This run uses the ASAP7 PDK with modified .lib files. The gates' delay, capacitance and power values were changed, so the results differ from those of the original ASAP7. The other PDK files (.lef, .gds, wire RC) are unchanged.

===== src/rtl/cpu16_pkg.sv =====
// Shared widths and writeback request type for the 16-bit CPU register file.
package cpu16_pkg;
  localparam int DATA_W   = 16;
  localparam int ADDR_W   = 3;
  localparam int NUM_REGS = 2**ADDR_W;

  typedef struct packed {
    logic [ADDR_W-1:0] rd;
    logic [DATA_W-1:0] data;
  } wb_req_t;
endpackage


===== src/rtl/regfile_wb_arbiter_if.sv =====
// Writeback, issue/hazard and register-file write signals of the writeback arbiter.
interface regfile_wb_if;
  import cpu16_pkg::*;
  logic              alu_valid, alu_ready;
  logic [ADDR_W-1:0] alu_rd;
  logic [DATA_W-1:0] alu_data;
  logic              ld_valid;
  logic [ADDR_W-1:0] ld_rd;
  logic [DATA_W-1:0] ld_data;
  logic              issue_valid, issue_ready;
  logic [ADDR_W-1:0] issue_rd, rs_addr, rt_addr;
  logic              rs_busy, rt_busy;
  logic              RegWrite;
  logic [ADDR_W-1:0] RD;
  logic [DATA_W-1:0] WriteData;

  modport slave (
    input  alu_valid, alu_rd, alu_data, ld_valid, ld_rd, ld_data,
           issue_valid, issue_rd, rs_addr, rt_addr,
    output alu_ready, issue_ready, rs_busy, rt_busy, RegWrite, RD, WriteData
  );
  modport master (
    output alu_valid, alu_rd, alu_data, ld_valid, ld_rd, ld_data,
           issue_valid, issue_rd, rs_addr, rt_addr,
    input  alu_ready, issue_ready, rs_busy, rt_busy, RegWrite, RD, WriteData
  );
endinterface


===== src/rtl/wb_load_fifo.sv =====
// Small circular FIFO for returning loads; push and pop may coincide when full.
module wb_load_fifo #(
  parameter int DEPTH = 2,
  parameter int W     = 8
) (
  input  logic         clock,
  input  logic         reset,
  input  logic         push,
  input  logic         pop,
  input  logic [W-1:0] din,
  output logic [W-1:0] head,
  output logic         full,
  output logic         empty
);
  localparam int PW = (DEPTH > 1) ? $clog2(DEPTH) : 1;
  localparam int CW = $clog2(DEPTH + 1);

  logic [W-1:0]  mem [DEPTH];
  logic [PW-1:0] wrPtr, rdPtr;
  logic [CW-1:0] count;
  logic          doPush, doPop;

  function automatic logic [PW-1:0] nxt(input logic [PW-1:0] p);
    return (p == PW'(DEPTH - 1)) ? '0 : p + 1'b1;
  endfunction

  assign full   = (count == CW'(DEPTH));
  assign empty  = (count == '0);
  assign doPop  = pop && !empty;
  assign doPush = push && (!full || doPop);
  assign head   = mem[rdPtr];

  always_ff @(posedge clock or posedge reset)
    if (reset) begin
      wrPtr <= '0;
      rdPtr <= '0;
      count <= '0;
    end else begin
      if (doPush) wrPtr <= nxt(wrPtr);
      if (doPop)  rdPtr <= nxt(rdPtr);
      if (doPush && !doPop)      count <= count + 1'b1;
      else if (doPop && !doPush) count <= count - 1'b1;
    end

  // Payload storage needs no reset; occupancy is tracked by count.
  always_ff @(posedge clock)
    if (doPush) mem[wrPtr] <= din;
endmodule


===== src/rtl/regfile_wb_arbiter.sv =====
// Single write port of the register file: ALU/load arbitration, output register
// and per-register pending-write scoreboard for decode hazard stalls.
module regfile_wb_arbiter
  import cpu16_pkg::*;
#(
  parameter int LQ_DEPTH = 2,
  parameter int CNT_W    = 2
) (
  input logic         clock,
  input logic         reset,
  regfile_wb_if.slave wb
);
  wb_req_t             ldReq, ldHead, aluReq, grantReq;
  logic                lqFull, lqEmpty;
  logic                lastLoad, aluReady, grantLoad, grant, issueFire;
  logic [NUM_REGS-1:0] incV, decV;
  logic [NUM_REGS-1:0][CNT_W-1:0] cnt;

  assign ldReq  = '{rd: wb.ld_rd,  data: wb.ld_data};
  assign aluReq = '{rd: wb.alu_rd, data: wb.alu_data};

  wb_load_fifo #(.DEPTH(LQ_DEPTH), .W($bits(wb_req_t))) u_lq (
    .clock (clock),
    .reset (reset),
    .push  (wb.ld_valid),
    .pop   (grantLoad),
    .din   (ldReq),
    .head  (ldHead),
    .full  (lqFull),
    .empty (lqEmpty)
  );

  // A full queue must drain because loads cannot be back-pressured.
  always_comb begin
    aluReady  = 1'b1;
    grantLoad = 1'b0;
    if (lqFull) begin
      aluReady  = 1'b0;
      grantLoad = 1'b1;
    end else if (!lqEmpty) begin
      aluReady  = lastLoad;
      grantLoad = !(wb.alu_valid && lastLoad);
    end
  end

  assign wb.alu_ready = aluReady;
  assign grant        = grantLoad || (wb.alu_valid && aluReady);
  assign grantReq     = grantLoad ? ldHead : aluReq;

  always_ff @(posedge clock or posedge reset)
    if (reset) begin
      lastLoad     <= 1'b1;
      wb.RegWrite  <= 1'b0;
      wb.RD        <= '0;
      wb.WriteData <= '0;
    end else begin
      wb.RegWrite <= grant;
      if (grant) begin
        lastLoad     <= grantLoad;
        wb.RD        <= grantReq.rd;
        wb.WriteData <= grantReq.data;
      end
    end

  assign issueFire      = wb.issue_valid && wb.issue_ready;
  assign wb.issue_ready = (cnt[wb.issue_rd] != '1);
  assign wb.rs_busy     = (cnt[wb.rs_addr] != '0);
  assign wb.rt_busy     = (cnt[wb.rt_addr] != '0);

  always_comb begin
    incV = '0;
    decV = '0;
    if (issueFire)   incV[wb.issue_rd] = 1'b1;
    if (wb.RegWrite) decV[wb.RD]       = 1'b1;
  end

  always_ff @(posedge clock or posedge reset)
    if (reset) cnt <= '0;
    else
      for (int r = 0; r < NUM_REGS; r++) begin
        if (incV[r] && !decV[r])                      cnt[r] <= cnt[r] + 1'b1;
        else if (decV[r] && !incV[r] && cnt[r] != '0) cnt[r] <= cnt[r] - 1'b1;
      end

  // A commit with nothing outstanding means decode and writeback disagree.
  a_noUnderflow: assert property (@(posedge clock) disable iff (reset)
    wb.RegWrite |-> (cnt[wb.RD] != '0 || incV[wb.RD]));
endmodule


===== src/flat_wrapper.sv =====
// flat-port wrapper written by rule: the top's interface ports become plain ports
module regfile_wb_arbiter_flat import cpu16_pkg::*;
#(
  parameter int LQ_DEPTH = 2,
  parameter int CNT_W    = 2
)
  (clock, reset, wb_alu_valid, wb_alu_rd, wb_alu_data, wb_ld_valid, wb_ld_rd, wb_ld_data, wb_issue_valid, wb_issue_rd, wb_rs_addr, wb_rt_addr, wb_alu_ready, wb_issue_ready, wb_rs_busy, wb_rt_busy, wb_RegWrite, wb_RD, wb_WriteData);
  regfile_wb_if wb_i ();
  input logic clock;
  input logic reset;
  input wire logic [$bits(wb_i.alu_valid)-1:0] wb_alu_valid;
  input wire logic [$bits(wb_i.alu_rd)-1:0] wb_alu_rd;
  input wire logic [$bits(wb_i.alu_data)-1:0] wb_alu_data;
  input wire logic [$bits(wb_i.ld_valid)-1:0] wb_ld_valid;
  input wire logic [$bits(wb_i.ld_rd)-1:0] wb_ld_rd;
  input wire logic [$bits(wb_i.ld_data)-1:0] wb_ld_data;
  input wire logic [$bits(wb_i.issue_valid)-1:0] wb_issue_valid;
  input wire logic [$bits(wb_i.issue_rd)-1:0] wb_issue_rd;
  input wire logic [$bits(wb_i.rs_addr)-1:0] wb_rs_addr;
  input wire logic [$bits(wb_i.rt_addr)-1:0] wb_rt_addr;
  output wire logic [$bits(wb_i.alu_ready)-1:0] wb_alu_ready;
  output wire logic [$bits(wb_i.issue_ready)-1:0] wb_issue_ready;
  output wire logic [$bits(wb_i.rs_busy)-1:0] wb_rs_busy;
  output wire logic [$bits(wb_i.rt_busy)-1:0] wb_rt_busy;
  output wire logic [$bits(wb_i.RegWrite)-1:0] wb_RegWrite;
  output wire logic [$bits(wb_i.RD)-1:0] wb_RD;
  output wire logic [$bits(wb_i.WriteData)-1:0] wb_WriteData;
  assign wb_i.alu_valid = wb_alu_valid;
  assign wb_i.alu_rd = wb_alu_rd;
  assign wb_i.alu_data = wb_alu_data;
  assign wb_i.ld_valid = wb_ld_valid;
  assign wb_i.ld_rd = wb_ld_rd;
  assign wb_i.ld_data = wb_ld_data;
  assign wb_i.issue_valid = wb_issue_valid;
  assign wb_i.issue_rd = wb_issue_rd;
  assign wb_i.rs_addr = wb_rs_addr;
  assign wb_i.rt_addr = wb_rt_addr;
  assign wb_alu_ready = wb_i.alu_ready;
  assign wb_issue_ready = wb_i.issue_ready;
  assign wb_rs_busy = wb_i.rs_busy;
  assign wb_rt_busy = wb_i.rt_busy;
  assign wb_RegWrite = wb_i.RegWrite;
  assign wb_RD = wb_i.RD;
  assign wb_WriteData = wb_i.WriteData;
  regfile_wb_arbiter #(.LQ_DEPTH(LQ_DEPTH), .CNT_W(CNT_W)) u_core (.clock(clock), .reset(reset), .wb(wb_i));
endmodule

===== config.mk =====
export PLATFORM = asap7
export DESIGN_NAME = regfile_wb_arbiter_flat
export DESIGN_NICKNAME = d
export VERILOG_FILES = /design/src/rtl/cpu16_pkg.sv /design/src/rtl/regfile_wb_arbiter_if.sv /design/src/rtl/wb_load_fifo.sv /design/src/rtl/regfile_wb_arbiter.sv /design/src/flat_wrapper.sv
export SDC_FILE = /design/constraint.sdc
export NUM_CORES = 1
export LEC_CHECK = 0
export BUFFER_PORTS_ARGS = -buffer_cell BUFx2_ASAP7_75t_R
export CORE_AREA = 1.2 1.2 14.2 14.4
export CORNER = TC
export DETAILED_ROUTE_END_ITERATION = 12
export DIE_AREA = 0 0 15.4 15.6
export PLACE_DENSITY = 0.7
export SLEW_MARGIN = 20
export SYNTH_ARGS = -nofsm -noshare
export SYNTH_HDL_FRONTEND = slang
export SYNTH_SLANG_ARGS = --single-unit
export TC_NLDM_LIB_FILES = /design/modified/asap7sc7p5t_AO_RVT_TT_nldm_211120.lib /design/modified/asap7sc7p5t_INVBUF_RVT_TT_nldm_220122.lib /design/modified/asap7sc7p5t_OA_RVT_TT_nldm_211120.lib /design/modified/asap7sc7p5t_SIMPLE_RVT_TT_nldm_211120.lib /design/modified/asap7sc7p5t_SEQ_RVT_TT_nldm_220123.lib
export TNS_END_PERCENT = 30

===== constraint.sdc =====
# times in ps, capacitances in fF
create_clock -name clock -period 355 [get_ports clock]
set_input_delay 17.75 -clock clock [delete_from_list [all_inputs] [get_ports clock]]
set_output_delay 17.75 -clock clock [all_outputs]
set_load 2 [all_outputs]

===== asap7_excerpts/config.mk =====
# From asap7/config.mk (excerpt)
# A value set with ?= is a default, which the design's own settings replace.
export DONT_USE_CELLS          = *x1p*_ASAP7* *xp*_ASAP7*
export DONT_USE_CELLS          += SDF* ICG*
export PLACE_DENSITY ?= 0.60
export MIN_ROUTING_LAYER       ?= M2
export MIN_CLK_ROUTING_LAYER   ?= M4
export MAX_ROUTING_LAYER       ?= M7

===== asap7_excerpts/tech.lef =====
# From asap7/lef/asap7_tech_1x_201209.lef (excerpt)
LAYER M1
  TYPE ROUTING ;
  DIRECTION VERTICAL ;
  PITCH 0.036 ;
  WIDTH 0.018 ;
END M1
LAYER M2
  TYPE ROUTING ;
  DIRECTION HORIZONTAL ;
  WIDTH 0.018 ;
  PITCH 0.045 0.036 ;
END M2
LAYER M3
  TYPE ROUTING ;
  DIRECTION VERTICAL ;
  PITCH 0.036 ;
  WIDTH 0.018 ;
END M3
LAYER M4
  TYPE ROUTING ;
  DIRECTION HORIZONTAL ;
  PITCH 0.048 ;
  WIDTH 0.024 ;
END M4
LAYER M5
  TYPE ROUTING ;
  DIRECTION VERTICAL ;
  PITCH 0.048 ;
  WIDTH 0.024 ;
END M5
LAYER M6
  TYPE ROUTING ;
  DIRECTION HORIZONTAL ;
  PITCH 0.064 ;
  WIDTH 0.032 ;
END M6
LAYER M7
  TYPE ROUTING ;
  DIRECTION VERTICAL ;
  PITCH 0.064 ;
  WIDTH 0.032 ;
  TYPE ROUTING ;
  DIRECTION VERTICAL ;
END M7
# From asap7/lef/asap7sc7p5t_28_R_1x_220121a.lef (excerpt)
SITE asap7sc7p5t
  CLASS CORE ;
  SIZE 0.054 BY 0.270 ;
END asap7sc7p5t

===== asap7_excerpts/setRC.tcl =====
# From asap7/setRC.tcl (excerpt)
# kohm/um and fF/um, for estimates until the routed wires are extracted.
set_layer_rc -layer M2 -resistance 4.62311E-02 -capacitance 1.84542E-01
set_layer_rc -layer M3 -resistance 3.63251E-02 -capacitance 1.53955E-01
set_layer_rc -layer M4 -resistance 2.03083E-02 -capacitance 1.89434E-01
set_layer_rc -layer M5 -resistance 1.93005E-02 -capacitance 1.71593E-01
set_layer_rc -layer M6 -resistance 1.18619E-02 -capacitance 1.76146E-01
set_layer_rc -layer M7 -resistance 1.25311E-02 -capacitance 1.47030E-01
set_wire_rc -signal -resistance 3.23151E-02 -capacitance 1.73323E-01
set_wire_rc -clock -resistance 5.13971E-02 -capacitance 1.44549E-01

===== asap7_excerpts/modified/cells.lib =====
/* Modified .lib (not the original ASAP7 values) */
/* An excerpt, not the whole library; the values are the modified ones that the flow read. Cells:
   for some kinds of gate, the type with the most total area after synthesis of run 1. It also
   covers part of the worst setup path after synthesis of run 1. Delay tables are given for some
   arcs of that path, cut to the rows and columns near its slews and loads. Further tables are
   examples, with their first few index points only. All files have the units and conditions of the
   first. Other cells, attributes and tables are omitted. */
/* /design/modified/asap7sc7p5t_AO_RVT_TT_nldm_211120.lib (modified) */
library (asap7sc7p5t_AO_RVT_TT_nldm_211120) {
  delay_model : table_lookup;
  capacitive_load_unit (1,ff);
  leakage_power_unit : "1pW";
  time_unit : "1ps";
  voltage_unit : "1V";
  nom_voltage : 0.7;
  lu_table_template (delay_template_7x7_x1) {
    variable_1 : input_net_transition;
    variable_2 : total_output_net_capacitance;
  }
  power_lut_template (power_template_7x7_x1) {
    variable_1 : input_transition_time;
    variable_2 : total_output_net_capacitance;
  }
  cell (AO21x1_ASAP7_75t_R) {
    area : 0.08748;
    leakage_power () {
      value : 201.413;
    }
    pin (Y) {
      direction : output;
      function : "(A1 * A2) + (B)";
      internal_power () {
        related_pin : "B";
        when : "(!A1 * !A2)";
        rise_power (power_template_7x7_x1) {
          index_1 ("5, 10");
          index_2 ("0.72, 1.44, 2.88");
          values ( \
            "0.174855, 0.181868, 0.18761", \
            "0.167658, 0.174275, 0.180228" \
          );
        }
      }
    }
    pin (A1) {
      direction : input;
      capacitance : 0.45594;
    }
    pin (A2) {
      direction : input;
      capacitance : 0.467416;
    }
    pin (B) {
      direction : input;
      capacitance : 0.468004;
    }
  }
  cell (AOI211x1_ASAP7_75t_R) {
    area : 0.17496;
    pin (Y) {
      direction : output;
      function : "(!A1 * !B * !C) + (!A2 * !B * !C)";
      timing () {
        related_pin : "A2";
        timing_sense : negative_unate;
        timing_type : combinational;
        cell_fall (delay_template_7x7_x1) {
          index_1 ("5, 10");
          index_2 ("0.72, 1.44, 2.88");
          values ( \
            "19.6668, 25.3392, 36.4689", \
            "21.7869, 27.4375, 38.5244" \
          );
        }
      }
    }
    pin (A1) {
      direction : input;
      capacitance : 0.673509;
    }
    pin (A2) {
      direction : input;
      capacitance : 0.742148;
    }
    pin (B) {
      direction : input;
      capacitance : 0.722151;
    }
    pin (C) {
      direction : input;
      capacitance : 0.790636;
    }
  }
}
/* /design/modified/asap7sc7p5t_INVBUF_RVT_TT_nldm_220122.lib (modified) */
library (asap7sc7p5t_INVBUF_RVT_TT_nldm_211120) {
  lu_table_template (delay_template_7x7_x1) {
    variable_1 : input_net_transition;
    variable_2 : total_output_net_capacitance;
  }
  cell (BUFx2_ASAP7_75t_R) {
    area : 0.0729;
    leakage_power () {
      value : 281.038;
    }
    pin (Y) {
      direction : output;
      function : "A";
    }
    pin (A) {
      direction : input;
      capacitance : 0.667849;
    }
  }
  cell (BUFx6f_ASAP7_75t_R) {
    area : 0.1458;
    pin (Y) {
      direction : output;
      function : "A";
      timing () {
        related_pin : "A";
        timing_sense : positive_unate;
        timing_type : combinational;
        cell_rise (delay_template_7x7_x1) {
          index_1 ("20, 40, 80");
          index_2 ("5.76, 11.52, 23.04");
          values ( \
            "21.6896, 25.8456, 33.6263", \
            "26.6469, 30.8486, 38.6683", \
            "33.422, 37.6969, 45.5266" \
          );
        }
      }
    }
    pin (A) {
      direction : input;
      capacitance : 1.50359;
    }
  }
  cell (INVx1_ASAP7_75t_R) {
    area : 0.04374;
    leakage_power () {
      value : 116.642;
    }
    pin (Y) {
      direction : output;
      function : "!A";
      timing () {
        related_pin : "A";
        timing_sense : negative_unate;
        timing_type : combinational;
        cell_rise (delay_template_7x7_x1) {
          index_1 ("5, 10, 20");
          index_2 ("0.72, 1.44, 2.88");
          values ( \
            "7.39065, 10.5301, 16.6658", \
            "9.30832, 12.429, 18.5248", \
            "12.4047, 16.3374, 22.6461" \
          );
        }
      }
    }
    pin (A) {
      direction : input;
      capacitance : 0.626127;
    }
  }
}
/* /design/modified/asap7sc7p5t_OA_RVT_TT_nldm_211120.lib (modified) */
library (asap7sc7p5t_OA_RVT_TT_nldm_211120) {
  lu_table_template (delay_template_7x7_x1) {
    variable_1 : input_net_transition;
    variable_2 : total_output_net_capacitance;
  }
  cell (OA21x2_ASAP7_75t_R) {
    area : 0.10206;
    leakage_power () {
      value : 225.834;
    }
    pin (Y) {
      direction : output;
      function : "(A1 * B) + (A2 * B)";
      timing () {
        related_pin : "A1";
        timing_sense : positive_unate;
        timing_type : combinational;
        cell_rise (delay_template_7x7_x1) {
          index_1 ("10, 20, 40");
          index_2 ("1.44, 2.88");
          values ( \
            "17.1392, 19.9324", \
            "19.6481, 22.3989", \
            "23.8797, 26.6901" \
          );
        }
      }
    }
    pin (A1) {
      direction : input;
      capacitance : 0.621246;
    }
    pin (A2) {
      direction : input;
      capacitance : 0.655078;
    }
    pin (B) {
      direction : input;
      capacitance : 0.641372;
    }
  }
}
/* /design/modified/asap7sc7p5t_SIMPLE_RVT_TT_nldm_211120.lib (modified) */
library (asap7sc7p5t_SIMPLE_RVT_TT_nldm_211120) {
  lu_table_template (delay_template_7x7_x1) {
    variable_1 : input_net_transition;
    variable_2 : total_output_net_capacitance;
  }
  power_lut_template (power_template_7x7_x1) {
    variable_1 : input_transition_time;
    variable_2 : total_output_net_capacitance;
  }
  cell (AND3x1_ASAP7_75t_R) {
    area : 0.08748;
    leakage_power () {
      value : 225.702;
    }
    pin (Y) {
      direction : output;
      function : "(A * B * C)";
      timing () {
        related_pin : "A";
        timing_sense : positive_unate;
        timing_type : combinational;
        cell_rise (delay_template_7x7_x1) {
          index_1 ("5, 10");
          index_2 ("0.72, 1.44");
          values ( \
            "20.37, 23.8876", \
            "21.5751, 25.1367" \
          );
        }
      }
    }
    pin (A) {
      direction : input;
      capacitance : 0.507189;
    }
    pin (B) {
      direction : input;
      capacitance : 0.475593;
    }
    pin (C) {
      direction : input;
      capacitance : 0.474969;
    }
  }
  cell (NAND2x1_ASAP7_75t_R) {
    area : 0.08748;
    leakage_power () {
      value : 189.77;
    }
    pin (Y) {
      direction : output;
      function : "(!A) + (!B)";
      timing () {
        related_pin : "A";
        timing_sense : negative_unate;
        timing_type : combinational;
        cell_rise (delay_template_7x7_x1) {
          index_1 ("40, 80");
          index_2 ("0.72, 1.44, 2.88");
          values ( \
            "27.9443, 33.1696, 42.1102", \
            "38.2405, 45.6502, 57.5773" \
          );
        }
      }
    }
    pin (A) {
      direction : input;
      capacitance : 0.851557;
    }
    pin (B) {
      direction : input;
      capacitance : 0.851685;
    }
  }
  cell (NOR2x1_ASAP7_75t_R) {
    area : 0.08748;
    leakage_power () {
      value : 136.224;
    }
    pin (Y) {
      direction : output;
      function : "(!A * !B)";
      timing () {
        related_pin : "A";
        timing_sense : negative_unate;
        timing_type : combinational;
        cell_rise (delay_template_7x7_x1) {
          index_1 ("5, 10, 20");
          index_2 ("0.72, 1.44, 2.88");
          values ( \
            "9.59102, 12.4904, 18.2021", \
            "11.1448, 14.0671, 19.8085", \
            "13.6119, 16.8636, 22.6358" \
          );
        }
      }
      internal_power () {
        related_pin : "B";
        rise_power (power_template_7x7_x1) {
          index_1 ("5, 10");
          index_2 ("0.72, 1.44");
          values ( \
            "0.415107, 0.423243", \
            "0.401947, 0.414465" \
          );
        }
      }
    }
    pin (A) {
      direction : input;
      capacitance : 0.971319;
    }
    pin (B) {
      direction : input;
      capacitance : 0.986665;
    }
  }
  cell (OR3x1_ASAP7_75t_R) {
    area : 0.08748;
    leakage_power () {
      value : 159.046;
    }
    pin (Y) {
      direction : output;
      function : "(A) + (B) + (C)";
      timing () {
        related_pin : "A";
        timing_sense : positive_unate;
        timing_type : combinational;
        cell_rise (delay_template_7x7_x1) {
          index_1 ("5, 10");
          index_2 ("0.72, 1.44, 2.88");
          values ( \
            "15.9656, 19.638, 26.6168", \
            "17.9765, 21.6419, 28.6318" \
          );
        }
      }
    }
    pin (A) {
      direction : input;
      capacitance : 0.697981;
    }
    pin (B) {
      direction : input;
      capacitance : 0.652613;
    }
    pin (C) {
      direction : input;
      capacitance : 0.652951;
    }
  }
  cell (TIEHIx1_ASAP7_75t_R) {
    area : 0.04374;
    leakage_power () {
      value : 1.80628;
    }
    pin (H) {
      direction : output;
      function : "1";
    }
  }
  cell (XNOR2x2_ASAP7_75t_R) {
    area : 0.16038;
    leakage_power () {
      value : 577.15;
    }
    pin (Y) {
      direction : output;
      function : "(A * B) + (!A * !B)";
      timing () {
        related_pin : "A";
        timing_sense : positive_unate;
        timing_type : combinational;
        when : "B";
        cell_rise (delay_template_7x7_x1) {
          index_1 ("5, 10, 20");
          index_2 ("1.44, 2.88");
          values ( \
            "17.4284, 20.3697", \
            "18.3473, 21.2882", \
            "20.1366, 23.0677" \
          );
        }
      }
    }
    pin (A) {
      direction : input;
      capacitance : 1.16719;
    }
    pin (B) {
      direction : input;
      capacitance : 1.12842;
    }
  }
}
/* /design/modified/asap7sc7p5t_SEQ_RVT_TT_nldm_220123.lib (modified) */
library (asap7sc7p5t_SEQ_RVT_TT_nldm_220123) {
  lu_table_template (delay_template_7x7) {
    variable_1 : input_net_transition;
    variable_2 : total_output_net_capacitance;
  }
  power_lut_template (passive_power_template_7x1) {
    variable_1 : input_transition_time;
  }
  cell (DFFASRHQNx1_ASAP7_75t_R) {
    area : 0.37908;
    leakage_power () {
      value : 406.863;
    }
    pin (QN) {
      direction : output;
      function : "IQN";
      timing () {
        related_pin : "CLK";
        timing_sense : non_unate;
        timing_type : rising_edge;
        cell_fall (delay_template_7x7) {
          index_1 ("5, 10");
          index_2 ("2.88, 5.76, 11.52");
          values ( \
            "62.511, 75.0001, 95.1018", \
            "64.1192, 76.6083, 96.7144" \
          );
        }
      }
    }
    pin (CLK) {
      direction : input;
      capacitance : 0.560108;
      internal_power () {
        when : "(!D * !RESETN * !SETN * !QN)";
        rise_power (passive_power_template_7x1) {
          index_1 ("5, 10, 20");
          values ( \
            "0.328427, 0.324853, 0.31885" \
          );
        }
      }
    }
    pin (D) {
      direction : input;
      capacitance : 0.679632;
    }
    pin (RESETN) {
      direction : input;
      capacitance : 0.895146;
    }
    pin (SETN) {
      direction : input;
      capacitance : 1.30613;
    }
    ff (IQN,IQNN) {
      clear : "!SETN";
      clocked_on : "CLK";
      next_state : "!D";
      preset : "!RESETN";
    }
  }
}

(results with the modified .lib)
# The excerpt's cells in the synthesized netlist of run 1
# synth_cell_usage
cell	count	area_um2
DFFASRHQNx1	41	15.542
AO21x1	57	4.986
NOR2x1	52	4.549
OA21x2	34	3.470
INVx1	67	2.931
AND3x1	29	2.537
NAND2x1	29	2.537
BUFx2	28	2.041
OR3x1	16	1.400
AOI211x1	5	0.875
XNOR2x2	5	0.802
BUFx6f	4	0.583
TIEHIx1	1	0.044
other types (15)	139	23.984
total	507	66.281

# Slew, load and delay along the worst setup path after synthesis of run 1
# Ideal clock, no wire load.
# synth_launch
kind	reg2reg
launch_clock_arrival_ps	0.0
# synth_arcs
cell	arc	edges	in_slew_ps	load_fF	cell_delay_ps	out_arrival_ps
DFFASRHQNx1	CLK -> QN	rise -> fall	0.0	3.78	64.8	64.8
NAND2x1	A -> Y	fall -> rise	40.8	0.64	27.6	92.4
OA21x2	B -> Y	rise -> rise	27.0	0.73	18.9	111.3
AOI211x1	A2 -> Y	rise -> fall	7.7	0.72	20.8	132.1
AOI211x1	B -> Y	fall -> rise	31.5	1.50	31.8	163.8
BUFx6f	A -> Y	rise -> rise	43.7	13.33	32.7	196.6
BUFx6f	A -> Y	rise -> rise	24.0	6.13	22.9	219.5
OA21x2	A1 -> Y	rise -> rise	13.3	0.69	16.5	236.0
AO211x2	A2 -> Y	rise -> rise	7.2	0.68	33.4	269.5
# synth_capture
arrival_time_ps	269.5
required_time_ps	334.2
setup_slack_ps	64.8

(results with the modified .lib)
==> flow_summary.json, run 1 <==
{
  "top_usage_layer": "M2",
  "clock_latency_ps": 69,
  "seq_area_frac_synth_pct": 40.17,
  "vias": 4954,
  "routedWlPerCell_um": 1.743,
  "synth_ff_type": "DFFASRHQNx1",
  "syn_to_final_growth_pct": 21.78,
  "r2r-start": "u_core.cnt[6]$_DFFE_PP0P_",
  "fmax_mhz": 2903,
  "worstPathArrival_ps": 327,
  "fin_util_pct": 48.26,
  "yosysWarningCount": 1,
  "grt_pass1_wl_um": 2124,
  "pwr-share-comb_pct": 53.7,
  "core_um2": 167.3,
  "dr.pass1.iters": 4,
  "tns_ps": 0,
  "grt_use_m4_pct": 2.166,
  "power.share.sequential_pct": 36.3,
  "clock-root-buffer": "BUFx4",
  "status": "finished, final reports clean",
  "fillCellCount": 877,
  "drt_iter0_drc": 116,
  "p_clk_share_pct": 10.0,
  "die_area_um2": 240.2,
  "hpwl_um": 979.7,
  "crit_path_max_fanout": 7,
  "final_layout_size_suffix_gt1_share_pct": 38.90,
  "grt_overflow_total": 0,
  "viasPerCell": 6.459,
  "finClkSkew_ps": 6.201,
  "hold_viol_final": 0,
  "io_pins": 76,
  "critPathSlowestCell": "DFFASRHQNx1",
  "crit_top_cell": "AOI211x1",
  "min_period_ps": 344.5,
  "critPathKind": "flip-flop to primary output",
  "drc": 0,
  "p_leak_nw": 99.23,
  "start_util_pct": 39.63,
  "relSlewSlack_pct": 50.38,
  "internal_power_mw": 1.277,
  "crit_path_end_kind": "primary output",
  "io_buffer_count": 75,
  "tightest_slew_ps": 158.8,
  "synthArstFlopShare_pct": 51.90,
  "htree_levels": 3,
  "hold_class": "input pin to flip-flop",
  "synth_compound_area_share_pct": 27.39,
  "power_switching_mw": 0.5940,
  "crit_start": "u_core.cnt[6]$_DFFE_PP0P_",
  "postSynthCellCount": 507,
  "gp_congestion": 0.5633,
  "synth_area_per_cell_um2": 0.1307,
  "synth_comb_area_leader": "compound AO/OA/AOI/OAI gates",
  "netSwitchingFraction_pct": 31.75,
  "max-clock-path-buffers": 2,
  "cpPeakStageDelay_ps": 75,
  "clk_pin_slew_worst_paths_ps": 31,
  "min_period_over_period_pct": 97.04,
  "grt_pass1_vias": 4649,
  "cap_violations": 0,
  "synth_simple_gate_area_share_pct": 21.82,
  "diodes": 0,
  "ant_nets": 0,
  "synth_cell_type_count": 28,
  "final_area_um2": 80.71,
  "cts_tree": "done",
  "grtUsagem2_pct": 14.68,
  "synth_seq_cells": 79,
  "use_m3_pct": 13.52,
  "clock_sinks": 79,
  "hold_ws_ps": 5.849,
  "yosys.area_share.adder_pct": 0,
  "synthXorXnorAreaFrac_pct": 1.210,
  "num_rows": 48,
  "place_area_um2": 73.89,
  "syn-cell-area_um2": 66.28,
  "power_density_nw_per_um2": 23180,
  "crit_required_ps": 337,
  "fin_cells": 767,
  "start_kind": "flip-flop",
  "setup_viol": 0,
  "cts_made_buffers": 9,
  "die_w_um": 15.40,
  "final_net_count": 718,
  "vdd_drop_max_mv": 4.994,
  "worstPathCellList": "NAND2x1 -> OA211x2 -> AOI211x1 -> AOI211x1 -> BUFx8 -> INVx6 -> BUFx2",
  "grt_usage_pct": 6.721,
  "fp.dieH_um": 15.60,
  "place_inst": 691,
  "grt_max_degree": 40,
  "hp-start": "wb_alu_data[14]",
  "wl_um": 1337,
  "drv_slew": 0
}
## timing repair
| item | CTS | global route |
|---|---|---|
| hold buffers | 51 | 1 |
| pin swaps | 0 | 1 |
| endpoints found under the hold margin | 66 | 1 |
| setup buffers | 1 | 6 |
| gates resized for setup | 0 | 3 |
| gates cloned | 0 | 1 |
| setup endpoints to repair | 1 | 1 |
## metrics by stage
stage                     power [mW]  setup WS [ps]
after floorplan                1.587          64.76
after global placement         1.657          44.85
after detailed placement       1.673          37.88
after CTS                      1.866         0.7391
after global routing           1.934         -1.822
final                          1.871          10.51
## cell usage in the layout, fill, tap and decap left out, drive strengths merged
cell / n
NOR3: 6
INV: 72
AOI21: 6
OAI21: 15
AO221: 7
AO21: 57
OA21: 34
AOI211: 5
TIEHI: 41
AOI22: 1
NOR2: 52
DFFASRHQN: 41
OR2: 6
DFFHQN: 38
XNOR2: 5
OA211: 20
AO22: 7
AND3: 29
NAND2: 29
BUF: 151
OR3: 16
CKINVDC: 3
AND4: 2
AO211: 8
AND2: 20
## synth_stat cells (7+ instances only)
library cell / count / share of area (%)
OA21x2: 34 / 5.2
BUFx2: 28 / 3.1
INVx1: 67 / 4.4
AO21x1: 57 / 7.5
OAI21x1: 15 / 2.6
OA211x2: 20 / 3.5
NAND2x1: 29 / 3.8
DFFHQNx1: 38 / 17
AND3x1: 29 / 3.8
AO211x2: 8 / 2.8
NOR2x1: 52 / 6.9
AO221x1: 7 / 1.5
OR3x1: 16 / 2.1
AND2x2: 20 / 2.6
DFFASRHQNx1: 41 / 23
## final cells by class
cell class | instances | area [um^2] | share of cell area, %
flip-flops and latches | 79 | 26.62 | 32.98
clock inverters | 7 | 1.341 | 1.662
repair buffers | 142 | 10.73 | 13.29
inverters | 68 | 3.091 | 3.829
well taps | 96 | 2.799 | 3.468
multi-input cells | 325 | 33.42 | 41.40
clock buffers | 9 | 0.9185 | 1.138
tie cells | 41 | 1.793 | 2.222
## metal layers
layer	wire (um)	up-vias	part of all wire, %
M1	-	1968	-
M7	0	-	0
M5	49	0	3.7
M3	647	275	48
M6	0	0	0
M4	114	50	8.5
M2	525	2661	39
## critical path, delay by kind of cell, from the launching register on
kind | cells | cell delay, ps
simple gates | 1 | 28
buf+inv | 3 | 72
flops | 1 | 75
compound gates | 3 | 83
## path summary, 6_finish.rpt
check                                                      endpoint  slack (ps)  cells after the start
max in group asynchronous                 u_core.cnt[9]$_DFFE_PP0P_         248                      5
min in group asynchronous        u_core.wb.WriteData[5]$_DFFE_PP0P_           7                      4
worst min-delay path            u_core.wb.WriteData[14]$_DFFE_PP0P_           6                      4
worst min register to register          u_core.lastLoad$_DFFE_PP1P_          52                      1
worst max-delay path                                 wb_issue_ready          11                      7
worst max register to register            u_core.cnt[8]$_DFFE_PP0P_          24                      8
## registers in the layout, indices dropped and copies added, names as in the netlist
name                 flops
u_core.u_lq.rdPtr        1
u_core.wb.RegWrite       1
u_core.lastLoad          1
u_core.wb.RD             3
u_core.u_lq.wrPtr        1
u_core.cnt              16
u_core.u_lq.count        2
u_core.u_lq.mem         38
u_core.wb.WriteData     16
## kinds of logic (layout without fill, tap and decap cells)
| group | count (synthesis) | after routing |
|---|---|---|
| AO/OA/AOI/OAI | 160 | 160 |
| AND/OR/NAND/NOR | 160 | 160 |
| buffers and inverters | 102 | 226 |
| flip-flops | 79 | 79 |
| XOR/XNOR | 5 | 5 |
| other | 1 | 41 |
## power groups by stage
stage          Combinational (mW)  Sequential, mW  Clock [mW]
4_1_cts                     0.994           0.680       0.192
6_report                     1.00           0.678       0.188
3_5_place_dp                0.978           0.695           0
3_3_place_gp                0.965           0.692           0
2_1_floorplan               0.902           0.685           0
5_1_grt                      1.05           0.688       0.199
Power figures use the tool's default switching activity.
==> run 2: changes to the inputs <==
==> constraint.sdc (replaced) <==
# times in ps, capacitances in fF
create_clock -name clock -period 330 [get_ports clock]
set_input_delay 16.5 -clock clock [delete_from_list [all_inputs] [get_ports clock]]
set_output_delay 16.5 -clock clock [all_outputs]
set_load 2 [all_outputs]
(results with the modified .lib)
==> run 2 against run 1 <==
  * Wire length decreased by 0.75%
  * Via count down 1.1%
  * Cell count increased by 0.39%
  * Hold slack worse by 1.1 ps
  * Critical endpoint is now u_core.cnt[0]$_DFFE_PP0P_
  * Highest routed layer unchanged
==> flow_summary.json, run 2 (synthesis results as in run 1) <==
{
  "final_layout_size_suffix_gt1_share_pct": 38.72,
  "clk_pin_slew_worst_paths_ps": 29,
  "grt_max_degree": 40,
  "die_area_um2": 240.2,
  "top_regs": "u_core.u_lq.mem: 38 flops, u_core.cnt: 16 flops, u_core.wb.WriteData: 16 flops",
  "crit_path_end_kind": "flip-flop",
  "final_common_cell": "BUFx2",
  "vias": 4898,
  "critPathSlowestCell": "DFFASRHQNx1",
  "die_w_um": 15.40,
  "fp.dieH_um": 15.60,
  "hpwl_um": 976.7,
  "htree_levels": 3,
  "fillCellCount": 841,
  "max-clock-path-buffers": 2,
  "crit_path_max_fanout": 14,
  "hp-start": "wb_alu_valid",
  "worstPathArrival_ps": 370,
  "finClkSkew_ps": 4.787,
  "start_util_pct": 39.63,
  "fmax_mhz": 3121,
  "clock-root-buffer": "BUFx4",
  "cap_violations": 0,
  "critPathKind": "flip-flop to flip-flop",
  "reg2reg_to": "u_core.cnt[0]$_DFFE_PP0P_",
  "final_net_count": 721,
  "min_period_ps": 320.4,
  "endpoint": "u_core.cnt[0]$_DFFE_PP0P_",
  "io_buffer_count": 75,
  "drv_slew": 0,
  "hold_viol_final": 0,
  "start_kind": "flip-flop",
  "ff2ff_path_depth": 8,
  "grt_usage_pct": 6.846,
  "power_mw": 2.040,
  "layout_common_cells": "BUFx2, INVx1, AO21x1",
  "ant_nets": 0,
  "min_period_over_period_pct": 97.09,
  "cts_tree": "done",
  "tightest_slew_ps": 156.2,
  "wl_um": 1327,
  "clock_sinks": 79,
  "crit_start": "u_core.cnt[10]$_DFFE_PP0P_",
  "largest_register_ffs": 38,
  "crit_required_ps": 380,
  "clock_latency_ps": 67,
  "status": "finished, final reports clean",
  "regMostFlops": "u_core.u_lq.mem",
  "grt_pass1_vias": 4677,
  "io_pins": 76,
  "diodes": 0,
  "viasPerCell": 6.361,
  "rsz0062_at_grt": "false",
  "fin_util_pct": 48.14,
  "tns_ps": 0,
  "worstPathCellList": "NAND2x1 -> OA21x2 -> AOI211x1 -> AOI211x1 -> BUFx8 -> BUFx3 -> OA21x2 -> AO211x2",
  "core_um2": 167.3,
  "grt_overflow_total": 0,
  "power_density_nw_per_um2": 25330,
  "relSlewSlack_pct": 51.20,
  "rrSetupSlack_ps": 10,
  "routedWlPerCell_um": 1.723,
  "gp_congestion": 0.5548,
  "final_area_um2": 80.53,
  "cts_made_buffers": 9,
  "dr.pass1.iters": 4,
  "num_rows": 48,
  "hold_class": "input pin to flip-flop",
  "drt_iter0_drc": 83,
  "p_leak_nw": 100.4,
  "vdd_drop_max_mv": 5.011,
  "place_area_um2": 74.36,
  "syn_to_final_growth_pct": 21.49,
  "cpPeakStageDelay_ps": 63,
  "setup_viol": 0,
  "r2r-start": "u_core.cnt[10]$_DFFE_PP0P_",
  "drc": 0,
  "grt_pass1_wl_um": 2175
}
run 2: worst min-delay path by stage:
| stage | cells after the start | to | slack, ps |
|---|---|---|---|
| 3_3_place_gp | 2 | u_core.lastLoad$_DFFE_PP1P_ | 41 |
| 4_1_cts | 4 | u_core.lastLoad$_DFFE_PP1P_ | 0.5 |
| 5_1_grt | 4 | u_core.lastLoad$_DFFE_PP1P_ | 3 |
| 3_5_place_dp | 2 | u_core.lastLoad$_DFFE_PP1P_ | 41 |
| 2_1_floorplan | 1 | u_core.u_lq.wrPtr$_DFFE_PP0P_ | 25 |
| 6_report | 4 | u_core.lastLoad$_DFFE_PP1P_ | 5 |
run 2: layout make-up:
cell class / count / area [um^2] / share of cell area (%)
clock inverters: 5 / 0.3645 / 0.4527
well taps: 96 / 2.799 / 3.476
repair buffers: 145 / 10.95 / 13.60
flip-flops and latches: 79 / 26.62 / 33.06
tie cells: 41 / 1.793 / 2.227
inverters: 68 / 3.076 / 3.820
clock buffers: 11 / 1.502 / 1.865
multi-input cells: 325 / 33.42 / 41.50
run 2: metrics by stage:
stage	worst slack (ps)	hold WS [ps]	cells
finish	9.611	4.725	770
global route	0.4254	2.534	770
CTS	5.070	0.5267	768
detailed placement	15.96	41.03	697
global placement	22.41	40.82	697
floorplan	39.76	25.50	547
run 2: metal layers:
layer	GRT usage, %	part of all wire, %	wire length, um
M2	14.84	39	515
M3	13.83	48	643
M4	2.005	8.7	116
M5	2.673	3.8	51
M6	0	0	0
M7	0	0	0
run 2: what timing repair did:
action,CTS,global route
setup endpoints to repair,1,4
hold buffers,51,0
endpoints found under the hold margin,70,0
setup buffers,4,2
pin swaps,1,5
resized for setup,1,2
run 2: power by group:
part | switching, mW | internal (mW)
clock network | 0.120 | 0.101
logic | 0.412 | 0.685
registers | 0.0977 | 0.625
run 2: worst max-delay path, delay by kind of cell, from the launching register on:
family	cells	cell delay [ps]
buffers and inverters	2	71
flip-flops	1	63
AND/OR/NAND/NOR	1	24
AO/OA/AOI/OAI	5	140
==> run 3: changes to the inputs <==
==> constraint.sdc (replaced) <==
# times in ps, capacitances in fF
create_clock -name clock -period 330 [get_ports clock]
set_input_delay 33 -clock clock [delete_from_list [all_inputs] [get_ports clock]]
set_output_delay 33 -clock clock [all_outputs]
set_load 2 [all_outputs]
(results with the modified .lib)
==> run 3 against run 2 <==
  * Register-to-register slack barely moved
  * Core utilization fell by 0.59 points
  * Maximum frequency fell by 2.2%
  * Wire length rose by 1.1%
  * Design area fell by 1.2%
  * Sequential power barely moved
  * Critical path depth fell by 1
  * Critical path type is now flip-flop to primary output
==> flow_summary.json, run 3 (synthesis results as in run 1) <==
{
  "status": "finished, final reports clean",
  "core_um2": 167.3,
  "p_clk_share_pct": 11.0,
  "vdd_drop_max_mv": 6.105,
  "cap_violations": 0,
  "diodes": 0,
  "clock_latency_ps": 67,
  "worst_slack_ps": 2.410,
  "syn_to_final_growth_pct": 20.00,
  "grt_usage_pct": 6.891,
  "final_layout_size_suffix_gt1_share_pct": 37.98,
  "critPathKind": "flip-flop to primary output",
  "fin_util_pct": 47.55,
  "ff2ff_path_depth": 10,
  "drt_iter0_drc": 110,
  "clock_sinks": 79,
  "power_switching_mw": 0.6426,
  "r2r-start": "u_core.cnt[2]$_DFFE_PP0P_",
  "rsz0062_at_grt": "true",
  "grt_pass1_wl_um": 2165,
  "max-clock-path-buffers": 2,
  "hold_end": "u_core.wb.WriteData[1]$_DFFE_PP0P_",
  "fmax_mhz": 3053,
  "die_area_um2": 240.2,
  "worstPathArrival_ps": 295,
  "grtUsagem2_pct": 15.26,
  "grt_max_degree": 40,
  "grt_use_m4_pct": 2.021,
  "netSwitchingFraction_pct": 31.16,
  "wl_um": 1341,
  "hold_class": "input pin to flip-flop",
  "largest_register_ffs": 38,
  "internal_power_mw": 1.419,
  "min_period_ps": 327.6,
  "grt_pass1_vias": 4614,
  "pre_cts_ws_ps": 10.68,
  "io_pins": 76,
  "io_buffer_count": 75,
  "fillCellCount": 853,
  "num_rows": 48,
  "ant_nets": 0,
  "viasPerCell": 6.415,
  "relSlewSlack_pct": 51.55,
  "layout_common_cells": "BUFx2, INVx1, AO21x1",
  "p_leak_nw": 100.5,
  "use_m3_pct": 13.87,
  "start_util_pct": 39.63,
  "hpwl_um": 979.9,
  "setup_viol": 0,
  "crit_required_ps": 297,
  "gp_congestion": 0.5377,
  "cts_tree": "done",
  "cts_made_buffers": 9,
  "power_density_nw_per_um2": 25930,
  "htree_levels": 3,
  "reg2reg_to": "u_core.cnt[12]$_DFFE_PP0P_",
  "top_regs": "u_core.u_lq.mem: 38 flops, u_core.cnt: 16 flops, u_core.wb.WriteData: 16 flops",
  "dr.pass1.iters": 3,
  "pwr-share-comb_pct": 54.0,
  "min_period_over_period_pct": 99.27,
  "drc": 0,
  "grt_overflow_total": 0,
  "vias": 4805,
  "crit_path_max_fanout": 2,
  "regMostFlops": "u_core.u_lq.mem",
  "clock-root-buffer": "BUFx4",
  "finClkSkew_ps": 4.776,
  "hold_viol_final": 0,
  "drv_slew": 0,
  "clk_pin_slew_worst_paths_ps": 29,
  "rrSetupSlack_ps": 10,
  "tightest_slew_ps": 155.0,
  "final_net_count": 700,
  "top_usage_layer": "M2",
  "fp.dieH_um": 15.60,
  "hold_depth": 3,
  "crit_path_end_kind": "primary output",
  "final_common_cell": "BUFx2",
  "die_w_um": 15.40,
  "routedWlPerCell_um": 1.790,
  "hp-start": "wb_alu_data[1]",
  "start_kind": "flip-flop",
  "power.share.sequential_pct": 35.0
}
run 3: what timing repair did:
item | CTS | global route
hold buffers | 23 | 0
gates resized for setup | 7 | 8
cloned | 1 | 0
setup buffers | 9 | 2
pin swaps | 6 | 7
endpoints found under the setup margin | 3 | 11
hold endpoints to repair | 57 | 0
run 3: worst max-delay path by stage:
stage,start,to,cells past startpoint
after floorplan,u_core.cnt[10]$_DFFE_PP0P_,u_core.cnt[0]$_DFFE_PP0P_,8
after global placement,wb_issue_rd[0],u_core.cnt[12]$_DFFE_PP0P_,9
after detailed placement,wb_issue_rd[0],u_core.cnt[12]$_DFFE_PP0P_,9
after CTS,u_core.cnt[15]$_DFFE_PP0P_,wb_rt_busy,8
after global routing,u_core.cnt[2]$_DFFE_PP0P_,wb_issue_ready,7
final,u_core.cnt[2]$_DFFE_PP0P_,wb_issue_ready,7
run 3: worst max-delay path, cell delays in order, from the launching register on:
cell and delay (ps):
DFFASRHQNx1 63, NAND2x1 20, OA21x2 20, AOI211x1 23, AOI211x1 42, BUFx10 35, INVx8 7, BUFx6f 16
run 3: final cells by class:
class	instances	area, um^2	area share [%]
Timing Repair Buffer	124	9.725	12.23
Multi-Input combinational cell	325	33.48	42.09
Clock buffer	10	1.356	1.705
Clock inverter	6	0.5832	0.7333
Tie cell	41	1.793	2.255
Inverter	68	3.178	3.996
Sequential cell	79	26.62	33.47
Tap cell	96	2.799	3.520
run 3: power groups by stage:
stage	clock (mW)	combinational (mW)	sequential [mW]
4_1_cts	0.229	1.11	0.723
5_1_grt	0.237	1.16	0.732
6_report	0.226	1.11	0.722
3_5_place_dp	0	1.07	0.740
3_3_place_gp	0	1.06	0.737
2_1_floorplan	0	0.971	0.736
run 3: per-layer routing:
layer	up-vias	wire (um)
M7	-	0
M2	2588	522
M4	45	114
M6	0	0
M5	0	45
M1	1932	-
M3	240	658
run 3: through the flow:
stage	total power, mW	area [um^2]	setup TNS, ps	hold WS [ps]	std cells
after floorplan	1.707	68.03	0	42.00	547
after global placement	1.798	74.50	0	52.73	698
after detailed placement	1.814	74.50	0	52.30	698
after CTS	2.064	79.18	-0.7841	2.923	747
after global routing	2.129	79.53	-24.79	0.8730	749
final	2.062	79.53	0	5.331	749
